==> config.mk <==
export PLATFORM = asap7
export DESIGN_NAME = fetch_unit_flat
export DESIGN_NICKNAME = d
export VERILOG_FILES = /design/src/rtl/fetch_unit_if.sv /design/src/rtl/fetch_unit.sv /design/src/flat_wrapper.sv
export SDC_FILE = /design/constraint.sdc
export NUM_CORES = 1
export LEC_CHECK = 0
export BUFFER_PORTS_ARGS = -buffer_cell BUFx2_ASAP7_75t_R
export CELL_PAD_IN_SITES_DETAIL_PLACEMENT = 1
export CELL_PAD_IN_SITES_GLOBAL_PLACEMENT = 1
export CORE_UTILIZATION = 39
export CORNER = BC
export CTS_CLUSTER_SIZE = 10
export DETAILED_ROUTE_END_ITERATION = 10
export GPL_TIMING_DRIVEN = 1
export PLACE_DENSITY_LB_ADDON = 0.1
export SYNTH_ARGS = -nofsm -noshare
export SYNTH_HDL_FRONTEND = slang
export SYNTH_SLANG_ARGS = --single-unit
export TNS_END_PERCENT = 10
==> constraint.sdc <==
# times in ps, capacitances in fF
create_clock -name clk -period 210 [get_ports clk]
set_input_delay 21 -clock clk [delete_from_list [all_inputs] [get_ports clk]]
set_output_delay 21 -clock clk [all_outputs]
set_load 10 [all_outputs]
==> src/rtl/fetch_unit_if.sv <==
// Instruction-memory request/response channel between the fetch stage (master)
// and instruction memory (slave).
interface fetch_unit_if #(
  parameter int ADDR_WIDTH = 32,
  parameter int INST_WIDTH = 32
);
  logic                  req_valid;
  logic                  req_ready;
  logic [ADDR_WIDTH-1:0] addr;
  logic                  rsp_valid;
  logic [INST_WIDTH-1:0] rsp_data;

  modport master (
    output req_valid,
    output addr,
    input  req_ready,
    input  rsp_valid,
    input  rsp_data
  );

  modport slave (
    input  req_valid,
    input  addr,
    output req_ready,
    output rsp_valid,
    output rsp_data
  );
endinterface

==> src/rtl/fetch_unit.sv <==
// Instruction fetch stage: owns the PC, keeps one imem request outstanding and
// feeds the IF/ID register, with a one-entry skid for responses landing during stall.
module fetch_unit #(
  parameter int                    ADDR_WIDTH = 32,
  parameter int                    INST_WIDTH = 32,
  parameter logic [ADDR_WIDTH-1:0] RESET_PC   = '0
) (
  input  logic                  clk,
  input  logic                  rst_n,
  input  logic                  stall,
  input  logic                  PCSel,
  input  logic [ADDR_WIDTH-1:0] pc_target,
  input  logic                  IF_flush,
  fetch_unit_if.master          imem,
  output logic                  if_valid,
  output logic [ADDR_WIDTH-1:0] if_pc,
  output logic [INST_WIDTH-1:0] if_instr
);

  localparam logic [INST_WIDTH-1:0] NOP     = INST_WIDTH'(32'h00000013);
  localparam logic [ADDR_WIDTH-1:0] PC_STEP = ADDR_WIDTH'(4);
  localparam logic [ADDR_WIDTH-1:0] ALIGN   = ~ADDR_WIDTH'(3);

  typedef enum logic [1:0] {REQ, WAIT, HOLD, DROP} state_e;

  state_e                state_q, state_d;
  logic [ADDR_WIDTH-1:0] pc_q, pc_d;
  logic                  req_valid_q, req_valid_d;
  logic                  if_valid_q, if_valid_d;
  logic [ADDR_WIDTH-1:0] if_pc_q, if_pc_d;
  logic [INST_WIDTH-1:0] if_instr_q, if_instr_d;
  logic [INST_WIDTH-1:0] skid_instr_q, skid_instr_d;

  logic redirect;
  logic req_fire;

  assign redirect = PCSel | IF_flush;
  assign req_fire = req_valid_q & imem.req_ready;

  always_comb begin
    state_d      = state_q;
    pc_d         = pc_q;
    if_valid_d   = stall ? if_valid_q : 1'b0;
    if_pc_d      = if_pc_q;
    if_instr_d   = if_instr_q;
    skid_instr_d = skid_instr_q;

    unique case (state_q)
      REQ: if (req_fire) state_d = WAIT;
      WAIT: begin
        if (imem.rsp_valid) begin
          if (!stall) begin
            if_valid_d = 1'b1;
            if_pc_d    = pc_q;
            if_instr_d = imem.rsp_data;
            pc_d       = pc_q + PC_STEP;
            state_d    = REQ;
          end else begin
            // The skid only needs the word: pc does not advance until it drains.
            skid_instr_d = imem.rsp_data;
            state_d      = HOLD;
          end
        end
      end
      HOLD: begin
        if (!stall) begin
          if_valid_d = 1'b1;
          if_pc_d    = pc_q;
          if_instr_d = skid_instr_q;
          pc_d       = pc_q + PC_STEP;
          state_d    = REQ;
        end
      end
      DROP: if (imem.rsp_valid) state_d = REQ;
      default: state_d = REQ;
    endcase

    // A redirect overrides any delivery this cycle and beats stall on IF/ID.
    if (redirect) begin
      if_valid_d = 1'b0;
      if_pc_d    = if_pc_q;
      if_instr_d = if_instr_q;
      pc_d       = PCSel ? (pc_target & ALIGN) : pc_q;
      unique case (state_q)
        REQ:        state_d = req_fire ? DROP : REQ;
        WAIT, DROP: state_d = imem.rsp_valid ? REQ : DROP;
        default:    state_d = REQ;
      endcase
    end

    req_valid_d = (state_d == REQ);
  end

  always_ff @(posedge clk or negedge rst_n) begin
    if (!rst_n) begin
      state_q     <= REQ;
      pc_q        <= RESET_PC;
      req_valid_q <= 1'b0;
      if_valid_q  <= 1'b0;
      if_pc_q     <= '0;
      if_instr_q  <= NOP;
    end else begin
      state_q     <= state_d;
      pc_q        <= pc_d;
      req_valid_q <= req_valid_d;
      if_valid_q  <= if_valid_d;
      if_pc_q     <= if_pc_d;
      if_instr_q  <= if_instr_d;
    end
  end

  always_ff @(posedge clk) begin
    skid_instr_q <= skid_instr_d;
  end

  assign imem.req_valid = req_valid_q;
  assign imem.addr      = pc_q;
  assign if_valid       = if_valid_q;
  assign if_pc          = if_pc_q;
  assign if_instr       = if_instr_q;

endmodule

==> src/flat_wrapper.sv <==
// flat-port wrapper written by rule: the top's interface ports become plain ports
module fetch_unit_flat 
#(
  parameter int                    ADDR_WIDTH = 32,
  parameter int                    INST_WIDTH = 32,
  parameter logic [ADDR_WIDTH-1:0] RESET_PC   = '0
)
  (clk, rst_n, stall, PCSel, pc_target, IF_flush, if_valid, if_pc, if_instr, imem_req_valid, imem_addr, imem_req_ready, imem_rsp_valid, imem_rsp_data);
  fetch_unit_if #(.ADDR_WIDTH(ADDR_WIDTH), .INST_WIDTH(INST_WIDTH)) imem_i ();
  input  logic clk;
  input  logic rst_n;
  input  logic stall;
  input  logic PCSel;
  input  logic [ADDR_WIDTH-1:0] pc_target;
  input  logic IF_flush;
  output logic if_valid;
  output logic [ADDR_WIDTH-1:0] if_pc;
  output logic [INST_WIDTH-1:0] if_instr;
  output wire logic [$bits(imem_i.req_valid)-1:0] imem_req_valid;
  output wire logic [$bits(imem_i.addr)-1:0] imem_addr;
  input wire logic [$bits(imem_i.req_ready)-1:0] imem_req_ready;
  input wire logic [$bits(imem_i.rsp_valid)-1:0] imem_rsp_valid;
  input wire logic [$bits(imem_i.rsp_data)-1:0] imem_rsp_data;
  assign imem_req_valid = imem_i.req_valid;
  assign imem_addr = imem_i.addr;
  assign imem_i.req_ready = imem_req_ready;
  assign imem_i.rsp_valid = imem_rsp_valid;
  assign imem_i.rsp_data = imem_rsp_data;
  fetch_unit #(.ADDR_WIDTH(ADDR_WIDTH), .INST_WIDTH(INST_WIDTH), .RESET_PC(RESET_PC)) u_core (.clk(clk), .rst_n(rst_n), .stall(stall), .PCSel(PCSel), .pc_target(pc_target), .IF_flush(IF_flush), .imem(imem_i), .if_valid(if_valid), .if_pc(if_pc), .if_instr(if_instr));
endmodule
==> asap7_excerpts/config.mk <==
# From asap7/config.mk (excerpt)
# The design's config.mk overrides what is set with ?=.
export DONT_USE_CELLS          = *x1p*_ASAP7* *xp*_ASAP7*
export DONT_USE_CELLS          += SDF* ICG*
export PLACE_DENSITY ?= 0.60
export MIN_ROUTING_LAYER       ?= M2
export MIN_CLK_ROUTING_LAYER   ?= M4
export MAX_ROUTING_LAYER       ?= M7
==> asap7_excerpts/tech.lef <==
# From asap7/lef/asap7_tech_1x_201209.lef (excerpt)
LAYER M1
  TYPE ROUTING ;
  DIRECTION VERTICAL ;
  PITCH 0.036 ;
  WIDTH 0.018 ;
END M1
LAYER M2
  TYPE ROUTING ;
  DIRECTION HORIZONTAL ;
  WIDTH 0.018 ;
  PITCH 0.045 0.036 ;
END M2
LAYER M3
  TYPE ROUTING ;
  DIRECTION VERTICAL ;
  PITCH 0.036 ;
  WIDTH 0.018 ;
END M3
LAYER M4
  TYPE ROUTING ;
  DIRECTION HORIZONTAL ;
  PITCH 0.048 ;
  WIDTH 0.024 ;
END M4
LAYER M5
  TYPE ROUTING ;
  DIRECTION VERTICAL ;
  PITCH 0.048 ;
  WIDTH 0.024 ;
END M5
LAYER M6
  TYPE ROUTING ;
  DIRECTION HORIZONTAL ;
  PITCH 0.064 ;
  WIDTH 0.032 ;
END M6
LAYER M7
  TYPE ROUTING ;
  DIRECTION VERTICAL ;
  PITCH 0.064 ;
  WIDTH 0.032 ;
  TYPE ROUTING ;
  DIRECTION VERTICAL ;
END M7
# From asap7/lef/asap7sc7p5t_28_R_1x_220121a.lef (excerpt)
SITE asap7sc7p5t
  CLASS CORE ;
  SIZE 0.054 BY 0.270 ;
END asap7sc7p5t
==> asap7_excerpts/setRC.tcl <==
# From asap7/setRC.tcl (excerpt)
# Resistance in kohm and capacitance in fF, per um of wire. Final timing uses extracted values instead.
set_layer_rc -layer M2 -resistance 4.62311E-02 -capacitance 1.84542E-01
set_layer_rc -layer M3 -resistance 3.63251E-02 -capacitance 1.53955E-01
set_layer_rc -layer M4 -resistance 2.03083E-02 -capacitance 1.89434E-01
set_layer_rc -layer M5 -resistance 1.93005E-02 -capacitance 1.71593E-01
set_layer_rc -layer M6 -resistance 1.18619E-02 -capacitance 1.76146E-01
set_layer_rc -layer M7 -resistance 1.25311E-02 -capacitance 1.47030E-01
set_wire_rc -signal -resistance 3.23151E-02 -capacitance 1.73323E-01
set_wire_rc -clock -resistance 5.13971E-02 -capacitance 1.44549E-01
==> asap7_excerpts/cells.lib <==
/* Parts of the Liberty data used for synthesis and timing (excerpt, values as in the source).
   Cells: for some kinds of gate, the type with the most instances after synthesis of run 1. Some
   cells of the worst setup path after layout of run 1 are included. Some of that path's arcs have
   their delay table, with only the index points near the path's slews and loads. Units and nominal
   conditions, the same in each file, are given once. Other cells, attributes and tables are
   omitted. */
/* asap7/lib/NLDM/asap7sc7p5t_INVBUF_RVT_FF_nldm_220122.lib.gz */
library (asap7sc7p5t_INVBUF_RVT_FF_nldm_211120) {
  delay_model : table_lookup;
  capacitive_load_unit (1,ff);
  leakage_power_unit : "1pW";
  time_unit : "1ps";
  voltage_unit : "1V";
  nom_temperature : 0;
  nom_voltage : 0.77;
  operating_conditions (PVT_0P77V_0C) {
    process : 1;
    temperature : 0;
    voltage : 0.77;
  }
  lu_table_template (delay_template_7x7_x1) {
    variable_1 : input_net_transition;
    variable_2 : total_output_net_capacitance;
  }
  cell (BUFx6f_ASAP7_75t_R) {
    area : 0.1458;
    pin (Y) {
      direction : output;
      function : "A";
      max_capacitance : 184.32;
      timing () {
        related_pin : "A";
        timing_sense : positive_unate;
        timing_type : combinational;
        cell_fall (delay_template_7x7_x1) {
          index_1 ("10, 20, 40");
          index_2 ("2.88, 5.76");
          values ( \
            "13.3651, 14.9841", \
            "16.4406, 18.0847", \
            "20.8547, 22.59" \
          );
        }
      }
    }
    pin (A) {
      direction : input;
      capacitance : 1.33316;
    }
  }
  cell (INVx1_ASAP7_75t_R) {
    area : 0.04374;
    leakage_power () {
      value : 32.6162;
    }
    pin (Y) {
      direction : output;
      function : "!A";
      max_capacitance : 46.08;
    }
    pin (A) {
      direction : input;
      capacitance : 0.683716;
    }
  }
}
/* asap7/lib/NLDM/asap7sc7p5t_SIMPLE_RVT_FF_nldm_211120.lib.gz */
library (asap7sc7p5t_SIMPLE_RVT_FF_nldm_250407) {
  lu_table_template (delay_template_7x7) {
    variable_1 : input_net_transition;
    variable_2 : total_output_net_capacitance;
  }
  cell (AND3x2_ASAP7_75t_R) {
    area : 0.10206;
    pin (Y) {
      direction : output;
      function : "(A * B * C)";
      max_capacitance : 92.16;
      timing () {
        related_pin : "B";
        timing_sense : positive_unate;
        timing_type : combinational;
        cell_rise (delay_template_7x7) {
          index_1 ("5, 10, 20, 40");
          index_2 ("1.44, 2.88");
          values ( \
            "20.4906, 23.4198", \
            "21.4611, 24.3906", \
            "23.4622, 26.3911", \
            "26.777, 29.763" \
          );
        }
      }
    }
    pin (A) {
      direction : input;
      capacitance : 0.654126;
    }
    pin (B) {
      direction : input;
      capacitance : 0.612335;
    }
    pin (C) {
      direction : input;
      capacitance : 0.645518;
    }
  }
  cell (NAND2x1_ASAP7_75t_R) {
    area : 0.08748;
    cell_leakage_power : 73.0228;
    leakage_power () {
      value : 73.0228;
    }
    pin (Y) {
      direction : output;
      function : "(!A) + (!B)";
      max_capacitance : 46.08;
    }
    pin (A) {
      direction : input;
      capacitance : 1.07898;
    }
    pin (B) {
      direction : input;
      capacitance : 1.08055;
    }
  }
  cell (NAND3x1_ASAP7_75t_R) {
    area : 0.16038;
    pin (Y) {
      direction : output;
      function : "(!A) + (!B) + (!C)";
      max_capacitance : 46.08;
      timing () {
        related_pin : "A";
        timing_sense : negative_unate;
        timing_type : combinational;
        cell_rise (delay_template_7x7) {
          index_1 ("5, 10, 20, 40");
          index_2 ("0.72, 1.44, 2.88");
          values ( \
            "7.12961, 9.28674, 13.3664", \
            "8.72899, 10.8343, 14.9172", \
            "11.1919, 13.8669, 18.2093", \
            "14.7761, 18.2424, 23.8799" \
          );
        }
      }
    }
    pin (A) {
      direction : input;
      capacitance : 1.42068;
    }
    pin (B) {
      direction : input;
      capacitance : 1.38196;
    }
    pin (C) {
      direction : input;
      capacitance : 1.33341;
    }
  }
  cell (OR3x1_ASAP7_75t_R) {
    area : 0.08748;
    pin (Y) {
      direction : output;
      function : "(A) + (B) + (C)";
      max_capacitance : 46.08;
      timing () {
        related_pin : "A";
        timing_sense : positive_unate;
        timing_type : combinational;
        cell_fall (delay_template_7x7) {
          index_1 ("10, 20, 40");
          index_2 ("0.72, 1.44, 2.88, 5.76");
          values ( \
            "19.2306, 21.7854, 26.045, 33.4353", \
            "22.079, 24.6317, 28.8915, 36.2849", \
            "26.5332, 29.1725, 33.542, 41.0852" \
          );
        }
      }
    }
    pin (A) {
      direction : input;
      capacitance : 0.653695;
    }
    pin (B) {
      direction : input;
      capacitance : 0.613187;
    }
    pin (C) {
      direction : input;
      capacitance : 0.646268;
    }
  }
  cell (OR4x1_ASAP7_75t_R) {
    area : 0.10206;
    pin (Y) {
      direction : output;
      function : "(A) + (B) + (C) + (D)";
      max_capacitance : 46.08;
      timing () {
        related_pin : "A";
        timing_sense : positive_unate;
        timing_type : combinational;
        cell_fall (delay_template_7x7) {
          index_1 ("5, 10, 20");
          index_2 ("1.44, 2.88, 5.76");
          values ( \
            "24.5747, 29.284, 37.2037", \
            "25.6279, 30.3266, 38.2458", \
            "28.3186, 33.0125, 40.9382" \
          );
        }
      }
      timing () {
        related_pin : "B";
        timing_sense : positive_unate;
        timing_type : combinational;
        cell_fall (delay_template_7x7) {
          index_1 ("5, 10");
          index_2 ("1.44, 2.88, 5.76");
          values ( \
            "26.6206, 31.3224, 39.2383", \
            "27.5613, 32.2623, 40.1823" \
          );
        }
      }
    }
    pin (A) {
      direction : input;
      capacitance : 0.65693;
    }
    pin (B) {
      direction : input;
      capacitance : 0.613645;
    }
    pin (C) {
      direction : input;
      capacitance : 0.612334;
    }
    pin (D) {
      direction : input;
      capacitance : 0.630443;
    }
  }
}
/* asap7/lib/NLDM/asap7sc7p5t_SEQ_RVT_FF_nldm_220123.lib */
library (asap7sc7p5t_SEQ_RVT_FF_nldm_220123) {
  lu_table_template (delay_template_7x7) {
    variable_1 : input_net_transition;
    variable_2 : total_output_net_capacitance;
  }
  cell (DFFASRHQNx1_ASAP7_75t_R) {
    area : 0.37908;
    leakage_power () {
      value : 190.671;
    }
    pin (QN) {
      direction : output;
      function : "IQN";
      max_capacitance : 46.08;
      timing () {
        related_pin : "CLK";
        timing_sense : non_unate;
        timing_type : rising_edge;
        cell_fall (delay_template_7x7) {
          index_1 ("10, 20");
          index_2 ("2.88, 5.76, 11.52");
          values ( \
            "48.2945, 57.9249, 73.4601", \
            "51.0991, 60.73, 76.2625" \
          );
        }
      }
    }
    pin (CLK) {
      direction : input;
      capacitance : 0.503152;
    }
    pin (D) {
      direction : input;
      capacitance : 0.623429;
    }
    pin (RESETN) {
      direction : input;
      capacitance : 0.802909;
    }
    pin (SETN) {
      direction : input;
      capacitance : 1.16446;
    }
    ff (IQN,IQNN) {
      clear : "!SETN";
      clocked_on : "CLK";
      next_state : "!D";
      preset : "!RESETN";
    }
  }
}
After elaboration in Yosys (flattened, before gate mapping)
Cells that the tools add are included.
- register bits after elaboration: 132
- input bits: 71
- output and inout port bits: 98
- logic and storage cells: 55
- add/subtract/negate cells: 1
- equal/unequal tests: 8
- multiplexer cells: 27
- bitwise gates (word level): 3
- reductions and logical operators: 9
- operators with widths (kind ; number):
    $mux 32 ; 9
    $pmux 32 s2 ; 3
    $add 32x3->32 const B ; 1
    $mux 2 ; 8
    $reduce_and 3->1 ; 3
    $ne 2x2->1 const B ; 4
    $pmux 2 s4 ; 1
    $reduce_and 5->1 ; 1
    $eq 2x2->1 const B ; 2
    $logic_not 2->1 ; 2
    $mux 1 ; 4
    $pmux 2 s2 ; 1
    $ne 3x2->1 const B ; 1
    $reduce_bool 3->1 ; 1
    $eq 2x1->1 const B ; 1
    $pmux 1 s2 ; 1
    $reduce_bool 2->1 ; 1
    $reduce_or 2->1 ; 1
    $and 1x1->1 ; 1
    $not 1->1 ; 1
    $or 1x1->1 ; 1

Depth between registers and ports, before layout
Gate-level depths: netlist of run 1.
- depth in word-level cells: 5
- gate-level depth with buffers: 8
- gate-level depth less buffers: 5

Least setup slack after synthesis of run 1
Ideal clock, no wire load.
- kind: register -> register
- start: register u_core.pc_q[2], in the netlist u_core.imem.addr[2]
- end: register u_core.pc_q[31], in the netlist u_core.imem.addr[31]
- library setup time: 14.9 ps
- arrival time: 206.3 ps
- data required time: 195.1 ps
- path slack: -11.2 ps
- stages on the path, launching flop included: 7
- buffers on the path: 1
- clock period less this slack: 221.2 ps
- cell sequence: DFFASRHQNx1 -> OR4x1 -> BUFx2 -> OR4x2 -> OR5x1 -> OAI21x1 -> AO22x1
- cells in the longest elaborated chain, start to end: 5
- ends and longest elaborated chain (item ; RTL line ; text):
    start: declaration ; fetch_unit.sv:27 ; logic [ADDR_WIDTH-1:0] pc_q, pc_d;
    start signal: assignment ; fetch_unit.sv:104 ; pc_q <= pc_d;
    $add 32x3->32 * ; fetch_unit.sv:56, fetch_unit.sv:70 ;
    $mux 32 * ; fetch_unit.sv:52, fetch_unit.sv:66 ;
    $mux 32 ; fetch_unit.sv:51 ; if (imem.rsp_valid) begin
    $pmux 32 s2 * ; fetch_unit.sv:48 ; unique case (state_q)
    $mux 32 * ; fetch_unit.sv:79 ; if (redirect) begin
Every way passes the cells marked *; elsewhere a longest branch is shown, timed or not. The select of a mux whose other input is x is not followed.
A chain may end at the register's enable or synchronous reset.

Worst setup path in the final report of run 1
- start: register u_core.pc_q[19], in the netlist u_core.imem.addr[19]
- end: register u_core.pc_q[29], in the netlist u_core.imem.addr[29]
Same word-level chain as after synthesis.

Use of the excerpt's cells after synthesis of run 1
- instances and area (cell type ; number ; area of all instances (um^2)):
    INVx1 ; 105 ; 4.593
    DFFASRHQNx1 ; 96 ; 36.392
    NAND2x1 ; 69 ; 6.036
    OR4x1 ; 25 ; 2.552
    OR3x1 ; 14 ; 1.225
    BUFx6f ; 2 ; 0.292
    AND3x2 ; 2 ; 0.204
    NAND3x1 ; 1 ; 0.160
    other types (32) ; 395 ; 46.262
    total ; 709 ; 97.715

Slew, load and delay along the final worst setup path of run 1
Loads are pin plus wire capacitance. Wire resistance can move a delay away from a plain table lookup.
- kind: register -> register
- launch clock arrival: 61.6 ps
- arc by arc (cell type ; timing arc ; transitions ; input wire delay (ps) ; input transition (ps) ; load capacitance (fF) ; arc delay (ps) ; output arrival (ps)):
    DFFASRHQNx1 ; CLK -> QN ; rise -> fall ; 0.0 ; 11.7 ; 3.17 ; 49.6 ; 111.2
    BUFx6f ; A -> Y ; fall -> fall ; 0.4 ; 28.9 ; 4.64 ; 19.1 ; 130.7
    OR4x1 ; B -> Y ; fall -> fall ; 1.0 ; 9.1 ; 3.38 ; 33.3 ; 165.1
    OR3x1 ; A -> Y ; fall -> fall ; 0.5 ; 24.1 ; 2.45 ; 28.5 ; 194.0
    OR4x1 ; A -> Y ; fall -> fall ; 0.2 ; 17.9 ; 2.38 ; 30.7 ; 224.9
    NAND3x1 ; A -> Y ; fall -> rise ; 0.3 ; 19.2 ; 0.87 ; 11.5 ; 236.7
    AND3x2 ; B -> Y ; rise -> rise ; 0.1 ; 18.8 ; 0.70 ; 21.7 ; 258.5
- arrival time: 258.6 ps
- data required time: 257.4 ps
- path slack: -1.1 ps

==> flow_metrics.py, run 1 <==
metrics = {
    "outcome": {
        "status": "finished, violations left",
        "violations": "setup timing",
    },
    "setup_path": {
        "cp_max_fo": 5,
        "worstPathRequired_ps": 257,
        "arrival_ps": 259,
        "end_kind": "register",
        "worstSetupPathType": "reg2reg",
        "cp-start-kind": "register",
    },
    "synthesis": {
        "netlist_area_um2": 97.7,
        "synthArstFlopShare_pct": 75.0,
        "synth_compound_area_share_pct": 24.9,
        "synth-seq-area-share_pct": 46.8,
        "ys_top_cells_by_area": "DFFASRHQNx1 37%, DFFHQNx1 9.5%, NAND2x1 6.2%",
        "ys.flop_type": "DFFASRHQNx1",
        "yosysTopAreaCellShare_pct": 37.2,
        "synth-simple-area-share_pct": 18.2,
        "synth-xor-area-share_pct": 0.657,
        "synth_comb_area_leader": "compound AO/OA/AOI/OAI gates",
        "yosysWarnings": 1,
        "syn_avg_cell_area_um2": 0.138,
        "synth_area_leader_cell": "DFFASRHQNx1",
        "ys_types": 40,
        "synth_seq_cells": 128,
        "synthCells": 709,
        "synth_fa_ha_area_share_pct": 0,
    },
    "die": {
        "start_util_pct": 39.6,
        "die_x_um": 17.8,
        "core_um2": 247,
        "io_pins": 169,
        "die_h_um": 17.8,
        "rows": 58,
        "die-area_um2": 318,
    },
    "global_routing": {
        "grt_overflow": 0,
        "grt_usage_pct": 10.1,
        "grt_pass1_vias": 8524,
        "grt_pass1_wl_um": 4190,
        "grt_max_degree": 61,
    },
    "clocking": {
        "clk_latency_ps": 62,
        "cts_tree": "built",
        "htreeDepth": 4,
        "cts_buffer_depth": 2,
        "cts_sinks": 128,
        "cts_buffers": 17,
        "clk_pin_slew_ps": 13,
        "cts_root_buf": "BUFx4",
    },
    "sta": {
        "setup_tns_ps": -1.11,
        "post-route-min-period_ps": 211,
        "setup-violations-final": 1,
        "slew_violations": 0,
        "timing.fmax_mhz": 4740,
        "rsz0062_at_grt": "true",
        "finalHoldViolations": 0,
        "worst_slack_ps": -1.11,
        "post-route-period-util_pct": 101,
        "tightest_slew_ps": 70.3,
        "max-slew-margin-rel_pct": 78.0,
        "skew_ps": 3.67,
    },
    "hold_path": {
        "hold_class": "in2reg",
    },
    "power": {
        "finalPower_uw": 5940,
        "p_sw_uw": 2570,
        "power_density_nw_per_um2": 42500,
        "comb_power_share_pct": 50.1,
        "p_seq_share_pct": 30.9,
        "leakage_uw": 0.0771,
        "intPower_uw": 3360,
        "p_clk_share_pct": 19.0,
        "swShare_pct": 43.4,
        "peakVddDrop_mv": 15.3,
    },
    "run": {
        "drv_cap": 0,
    },
    "layout": {
        "final_core_util_pct": 56.5,
        "antennaDiodeCount": 0,
        "fill_cells": 1874,
        "drive_gt1_share_pct": 48.7,
        "final_common_cell": "BUFx2",
        "layout.nets": 1256,
        "synthToLayoutAreaGrowth_pct": 42.9,
        "layout_common_cells": "342 x BUFx2, 105 x INVx1, 96 x DFFASRHQNx1, 96 x TIEHIx1, 68 x NAND2x1",
    },
    "detailed_routing": {
        "finalWirelength_um": 2640,
        "viasPerCell": 6.41,
        "final_antenna_net_count": 0,
        "vias": 8429,
        "drt_iter0_markers": 153,
        "drt-pass1-iter-count": 4,
        "drc_errors": 0,
        "wl_per_cell_um": 2.01,
    },
    "placement": {
        "place_congestion": 0.573,
        "portBuffers": 162,
        "hpwl_um": 1890,
        "pre_cts_ws_ps": -0.348,
    },
}
[per-layer routing]
metal  wire length, um  GRT usage [%]  vias to the layer above  share of wire [%]
M5                  79           2.45                        2                3.0
M7                   0              0                        -                  0
M2                1060           23.6                     4679                 40
M4                 200           2.64                      101                7.6
M3                1300           20.8                      429                 49
M1                   -              -                     3218                  -
M6                   0              0                        0                  0
[cell type report]
class	count	area [um^2]	share of cell area [%]
multi-input combinational	415	42.8	30.6
clock buffer	21	4.75	3.40
clock inverter	11	1.49	1.07
sequential	128	45.7	32.7
timing repair buffer	418	32.5	23.3
tap	116	3.38	2.42
inverter	105	4.59	3.29
tie	100	4.37	3.13
[repair_timing]
| item | CTS | global route |
|---|---|---|
| setup endpoints to repair | 6 | 16 |
| pin swaps | 3 | 14 |
| endpoints found under the hold margin | 118 | 4 |
| gates cloned | 0 | 0 |
| gates resized for setup | 1 | 2 |
| setup buffers | 1 | 2 |
| hold buffers | 175 | 4 |
[logic make-up (layout without fill, tap and decap cells)]
group	Yosys count	after routing
other cells	2	100
buf+inv	164	555
flops	128	128
simple gates	193	193
xor+xnor	4	4
compound gates	218	218
[flip-flops by register name, summed over array words and instances, names as in the netlist]
register	flops
u_core.if_pc	30
u_core.if_valid	1
u_core.if_instr	32
u_core.skid_instr_q	32
u_core.imem.addr	30
u_core.state_q	2
u_core.imem.req_valid	1
[synthesized netlist by cell type, types with 4 or more instances]
master,instances
NOR2x1,38
OR4x2,4
INVx1,105
AO22x1,7
OR4x1,25
XNOR2x2,4
OR5x1,7
OA21x2,48
OR3x1,14
AOI22x1,6
AND2x2,11
AO21x1,55
AOI21x1,38
DFFASRHQNx1,96
BUFx3,4
OAI21x1,12
DFFHQNx1,32
OA211x2,38
AND3x1,4
NAND2x1,69
OR2x2,15
BUFx2,51
[critical path: stages, from the launching register on]
cell	delay (ps)
DFFASRHQNx1	50
BUFx6f	19
OR4x1	33
OR3x1	28
OR4x1	31
NAND3x1	12
AND3x2	22
[power by group through the flow]
stage               Combinational [uW]  Clock (uW)  Sequential (uW)
floorplan                         2120           0             1840
global placement                  2730           0             1850
detailed placement                2760           0             1860
CTS                               2970        1130             1840
global route                      3080        1160             1860
finish                            2970        1130             1840
[through the flow]
stage,hold slack (ps),area (um^2),cells
2_1_floorplan,-4.79,102,807
3_3_place_gp,37.9,120,1100
3_5_place_dp,38.3,120,1100
4_1_cts,0.0526,139,1308
5_1_grt,0.109,140,1314
6_report,2.02,140,1314
[worst paths after layout]
kind                       slack, ps                        startpoint                          endpoint  cells past startpoint
setup / recovery                  -1  u_core.imem.addr[19]$_DFFE_PN0P_  u_core.imem.addr[29]$_DFFE_PN0P_                      6
hold / removal                     2                             stall         u_core.if_valid$_DFF_PN0_                      4
setup reg to reg                  -1  u_core.imem.addr[19]$_DFFE_PN0P_  u_core.imem.addr[29]$_DFFE_PN0P_                      6
hold reg to reg                   40   u_core.if_instr[30]$_DFFE_PN0P_   u_core.if_instr[30]$_DFFE_PN0P_                      1
max in group asynchronous        140                             rst_n    u_core.if_instr[7]$_DFFE_PN0P_                      6
min in group asynchronous         12                             rst_n    u_core.if_instr[4]$_DFFE_PN1P_                      5
Power figures use the tool's default switching activity.
==> run 2: changes to the inputs <==
MAX_ROUTING_LAYER = M5   (was default)
REMOVE_ABC_BUFFERS = 1   (was default)
SLEW_MARGIN = 20   (was default)
==> flow_metrics.py, run 2 (synthesis gave the netlist of run 1 again) <==
metrics = {
    "detailed_routing": {
        "wl_per_cell_um": 2.11,
        "highest_layer": "M5",
        "finalWirelength_um": 2780,
        "viasPerCell": 6.50,
        "drc_errors": 0,
        "drt_iter0_markers": 161,
        "final_antenna_net_count": 0,
        "wl_m3_um": 1420,
        "vias": 8582,
        "wl_m2_um": 1100,
        "drt-pass1-iter-count": 4,
        "m4_wirelength_um": 179,
    },
    "sta": {
        "post-route-period-util_pct": 99.8,
        "tightest_slew_ps": 70.9,
        "post-route-min-period_ps": 210,
        "setup_tns_ps": 0,
        "finalHoldViolations": 0,
        "skew_ps": 4.48,
        "slew_violations": 0,
        "max-slew-margin-rel_pct": 77.8,
        "timing.fmax_mhz": 4770,
        "setup-violations-final": 0,
        "rsz0062_at_grt": "true",
    },
    "setup_path": {
        "crit_chain": "BUFx3 -> OR4x1 -> OR4x2 -> BUFx3 -> OR3x1 -> AO21x1 -> AO22x1",
        "cp_max_fo": 5,
        "crit_slowest_cell": "DFFASRHQNx1",
        "worstPathRequired_ps": 266,
        "reg2reg_to": "u_core.imem.addr[31]$_DFFE_PN0P_",
        "crit_family": "simple AND/OR/NAND/NOR gates",
        "crit_buf_inv": 2,
        "rr_worst_depth": 7,
        "r2r-start": "u_core.imem.addr[12]$_DFFE_PN0P_",
        "r2r_slack_ps": 0.3,
        "cp_num_cells": 7,
        "cp-start-kind": "register",
        "worstSetupPathType": "reg2reg",
        "path_common_cell": "BUFx3",
        "end_kind": "register",
        "cpPeakStageDelay_ps": 54,
        "arrival_ps": 266,
    },
    "global_routing": {
        "grt_pass1_vias": 8457,
        "grt_usage_pct": 13.6,
        "grt_pass1_wl_um": 4280,
        "grt_max_degree": 40,
        "grt_overflow": 0,
    },
    "placement": {
        "place_area_um2": 120,
        "place_congestion": 0.621,
        "dp.cells": 1104,
        "portBuffers": 162,
        "hpwl_um": 1940,
    },
    "clocking": {
        "cts_sinks": 128,
        "cts_root_buf": "BUFx4",
        "clk_pin_slew_ps": 12,
        "htreeDepth": 4,
        "cts_tree": "built",
        "cts_buffers": 17,
        "cts_buffer_depth": 2,
        "clk_latency_ps": 62,
    },
    "die": {
        "start_util_pct": 39.6,
        "rows": 58,
        "die_x_um": 17.8,
        "die_h_um": 17.8,
        "die-area_um2": 318,
        "core_um2": 247,
        "io_pins": 169,
    },
    "run": {
        "drv_cap": 0,
    },
    "hold_path": {
        "hold_path_depth": 5,
        "hold_path_end": "u_core.if_instr[11]$_DFFE_PN0P_",
        "hold_start": "imem_rsp_data[11]",
        "hold_class": "in2reg",
    },
    "layout": {
        "synthToLayoutAreaGrowth_pct": 43.3,
        "antennaDiodeCount": 0,
        "final_common_cell": "BUFx2",
        "layout_common_cells": "342 x BUFx2, 104 x INVx1, 96 x DFFASRHQNx1, 96 x TIEHIx1, 71 x BUFx3",
        "fill_cells": 1872,
        "stdcell_area_um2": 140,
        "instances_no_fill": 1320,
        "drive_gt1_share_pct": 49.1,
        "layout.nets": 1262,
    },
    "power": {
        "swShare_pct": 44.0,
        "peakVddDrop_mv": 16.0,
        "leakage_uw": 0.0773,
        "intPower_uw": 3300,
        "p_seq_share_pct": 31.1,
        "power_density_nw_per_um2": 42100,
        "p_sw_uw": 2600,
        "p_clk_share_pct": 18.2,
        "comb_power_share_pct": 50.7,
        "finalPower_uw": 5900,
    },
    "outcome": {
        "status": "finished, final reports clean",
    },
}
==> run 2: cell types whose count changed in the layout (fill, tap and decap cells not counted), sizes merged <==
cell	change
INV	-2
BUF	+6
CKINVDC	+2
==> run 2: tightest hold or removal path: cells and delay by family <==
family / cells / cell delay (ps)
and+or+nand+nor: 1 / 8
buffers and inverters: 2 / 24
AOI/OAI and AO/OA: 2 / 23
==> run 2: through the flow <==
step | util (%) | setup slack [ps] | hold slack (ps)
2_1_floorplan | - | -194 | -4.79
3_3_place_gp | 48.6 | -0.854 | 31.2
3_5_place_dp | 48.6 | -1.73 | 31.1
4_1_cts | 56.3 | -0.250 | 0.0161
5_1_grt | 56.7 | -3.49 | 0.401
6_report | 56.7 | 0.331 | 2.43
==> run 2: final cells by class <==
class | instances | area [um^2] | share of cell area [%]
tap | 116 | 3.38 | 2.42
clock inverter | 11 | 1.92 | 1.37
sequential | 128 | 45.7 | 32.6
timing repair buffer | 424 | 32.9 | 23.5
multi-input combinational | 415 | 42.8 | 30.6
tie | 100 | 4.37 | 3.12
clock buffer | 21 | 4.34 | 3.10
inverter | 105 | 4.61 | 3.29
==> run 2: how the worst max path moves through the flow <==
stage / from / endpoint / slack [ps]
2_1_floorplan: u_core.state_q[0]$_DFF_PN0_ / u_core.imem.addr[8]$_DFFE_PN0P_ / -194
3_3_place_gp: PCSel / u_core.if_instr[17]$_DFFE_PN0P_ / -0.9
3_5_place_dp: PCSel / u_core.if_instr[17]$_DFFE_PN0P_ / -2
4_1_cts: u_core.imem.addr[9]$_DFFE_PN0P_ / u_core.imem.addr[29]$_DFFE_PN0P_ / -0.3
5_1_grt: u_core.imem.addr[5]$_DFFE_PN0P_ / u_core.imem.addr[31]$_DFFE_PN0P_ / -3
6_report: u_core.imem.addr[12]$_DFFE_PN0P_ / u_core.imem.addr[31]$_DFFE_PN0P_ / 0.3
==> run 2: what timing repair did <==
action,in CTS,in global routing
cloned,0,1
resized for setup,3,2
hold buffers,173,6
hold endpoints to repair,110,6
pin swaps,4,11
endpoints found under the setup margin,16,32
setup buffers,0,4
==> run 2: routing by layer <==
layer  track usage [%]  vias to the layer above
M1                   -                     3230
M2                23.9                     4777
M3                21.7                      470
M4                2.52                      105
M5                2.53                        0
M6                   -                        0
M7                   -                        -
==> run 2: power by group through the flow <==
stage	sequential, uW	clock, uW	combinational, uW
6_report	1840	1070	2990
5_1_grt	1860	1110	3090
4_1_cts	1840	1080	2960
3_5_place_dp	1860	0	2750
3_3_place_gp	1850	0	2730
2_1_floorplan	1880	0	2050
==> run 3: changes to the inputs <==
CORE_ASPECT_RATIO = 1.1   (was default)
==> flow_metrics.py, run 3 (synthesis gave the netlist of run 1 again) <==
metrics = {
    "outcome": {
        "status": "finished, violations left",
        "violations": "setup timing",
    },
    "clocking": {
        "cts_root_buf": "BUFx4",
        "clk_latency_ps": 63,
        "cts_sinks": 128,
        "cts_buffer_depth": 2,
        "clk_pin_slew_ps": 13,
        "htreeDepth": 4,
        "cts_buffers": 17,
        "cts_tree": "built",
    },
    "sta": {
        "setup-violations-final": 8,
        "post-route-period-util_pct": 103,
        "timing.fmax_mhz": 4620,
        "max-slew-margin-rel_pct": 64.9,
        "worst_slack_ps": -6.65,
        "skew_ps": 4.63,
        "post-route-min-period_ps": 217,
        "tightest_slew_ps": 112,
        "finalHoldViolations": 0,
        "slew_violations": 0,
        "rsz0062_at_grt": "true",
    },
    "layout": {
        "synthToLayoutAreaGrowth_pct": 42.3,
        "stdcell_area_um2": 139,
        "layout_common_cells": "337 x BUFx2, 104 x INVx1, 96 x DFFASRHQNx1, 96 x TIEHIx1, 68 x NAND2x1",
        "final_common_cell": "BUFx2",
        "antennaDiodeCount": 0,
        "instances_no_fill": 1310,
        "drive_gt1_share_pct": 48.3,
        "layout.nets": 1247,
    },
    "placement": {
        "dp.cells": 1102,
        "hpwl_um": 1870,
        "portBuffers": 162,
        "pre_cts_ws_ps": -4.04,
        "place_congestion": 0.640,
        "place_area_um2": 120,
    },
    "power": {
        "p_seq_share_pct": 31.2,
        "p_sw_uw": 2590,
        "peakVddDrop_mv": 14.1,
        "comb_power_share_pct": 50.0,
        "intPower_uw": 3310,
        "power_density_nw_per_um2": 42500,
        "swShare_pct": 43.9,
        "p_clk_share_pct": 18.8,
        "leakage_uw": 0.0766,
    },
    "setup_path": {
        "crit_chain": "OR4x1 -> BUFx6f -> OR4x2 -> OR3x1 -> OR4x1 -> OA211x2",
        "crit_slowest_cell": "DFFASRHQNx1",
        "rr_worst_depth": 6,
        "worstSetupPathType": "reg2reg",
        "path_common_cell": "OR4x1",
        "end_kind": "register",
        "crit_family": "simple AND/OR/NAND/NOR gates",
        "arrival_ps": 272,
        "worstPathRequired_ps": 265,
        "cp_max_fo": 4,
        "crit_buf_inv": 1,
        "cp-start-kind": "register",
        "cp_num_cells": 6,
        "cpPeakStageDelay_ps": 43,
    },
    "detailed_routing": {
        "wl_m3_um": 1430,
        "m4_wirelength_um": 191,
        "viasPerCell": 6.45,
        "drc_errors": 0,
        "drt_iter0_markers": 166,
        "vias": 8445,
        "wl_per_cell_um": 2.07,
        "final_antenna_net_count": 0,
        "wl_m2_um": 979,
        "finalWirelength_um": 2720,
        "drt-pass1-iter-count": 4,
    },
    "global_routing": {
        "grt_pass1_wl_um": 4300,
        "grt_overflow": 0,
        "grt_usage_pct": 13.7,
        "grt_pass1_vias": 8712,
        "grt_max_degree": 50,
    },
    "run": {
        "drv_cap": 0,
    },
    "die": {
        "core_um2": 248,
        "start_util_pct": 39.4,
        "io_pins": 169,
        "die-area_um2": 318,
        "die_x_um": 17.1,
        "rows": 61,
        "die_h_um": 18.6,
    },
    "hold_path": {
        "hold_path_depth": 4,
        "hold_class": "in2reg",
    },
}
==> run 3: changes by cell type in the layout (fill, tap and decap cells not counted), moves of 2 or more <==
| cell | before | now |
|---|---|---|
| BUFx6f | 10 | 14 |
| OR4x1 | 23 | 25 |
| BUFx3 | 71 | 58 |
| BUFx2 | 342 | 337 |
| OR4x2 | 6 | 4 |
| INVx3 | 3 | 1 |
| CKINVDCx5p33 | 4 | 2 |
==> run 3: power groups by stage <==
stage | clock, uW | sequential (uW) | combinational, uW
2_1_floorplan | 0 | 1880 | 2050
3_3_place_gp | 0 | 1850 | 2710
3_5_place_dp | 0 | 1860 | 2740
4_1_cts | 1120 | 1840 | 2950
5_1_grt | 1140 | 1860 | 3050
6_report | 1110 | 1840 | 2950
==> run 3: routing by layer <==
| metal | part of all wire (%) | up-vias | global-route usage (%) |
|---|---|---|---|
| M6 | 0 | 0 | - |
| M1 | - | 3199 | - |
| M2 | 36 | 4705 | 21.5 |
| M3 | 53 | 434 | 23.4 |
| M4 | 7.0 | 107 | 2.74 |
| M5 | 4.1 | 0 | 3.19 |
| M7 | 0 | - | - |
==> run 3: repair_timing <==
item,CTS,global route
gates resized for setup,0,4
endpoints found under the hold margin,194,1
hold buffers,174,1
setup endpoints to repair,9,31
setup buffers,1,1
pin swaps,9,20
==> run 3: final cells by class <==
cell class,count,area (um^2)
fill,1885,109
sequential,128,45.7
multi-input combinational,415,42.8
timing repair buffer,409,31.7
inverter,105,4.61
clock buffer,21,4.59
tie,100,4.37
tap,122,3.56
clock inverter,10,1.68
==> run 3: final timing paths <==
check	startpoint	endpoint	slack, ps
setup / recovery	u_core.imem.addr[5]$_DFFE_PN0P_	u_core.imem.addr[18]$_DFFE_PN0P_	-7
max in group asynchronous	rst_n	u_core.if_instr[19]$_DFFE_PN0P_	135
min in group asynchronous	rst_n	u_core.if_pc[17]$_DFFE_PN0P_	8
hold / removal	pc_target[17]	u_core.imem.addr[17]$_DFFE_PN0P_	3
hold reg to reg	u_core.if_instr[25]$_DFFE_PN0P_	u_core.if_instr[25]$_DFFE_PN0P_	39
setup reg to reg	u_core.imem.addr[5]$_DFFE_PN0P_	u_core.imem.addr[18]$_DFFE_PN0P_	-7
==> run 3: metrics by stage <==
step | TNS, ps | hold WS [ps] | util [%] | total power, uW
2_1_floorplan | -9536 | -4.79 | - | 3930
3_3_place_gp | -2.57 | 20.7 | 48.2 | 4560
4_1_cts | -25.9 | 0.123 | 55.9 | 5910
6_report | -25.6 | 2.71 | 56.0 | 5900
5_1_grt | -67.6 | 0.907 | 56.0 | 6060
3_5_place_dp | -8.08 | 20.1 | 48.2 | 4600
==> run 3: worst register-to-register path, stage delays in order, from the launching register on <==
cell and delay, ps:
DFFASRHQNx1 43, OR4x1 39, BUFx6f 20, OR4x2 36
OR3x1 23, OR4x1 22, OA211x2 27
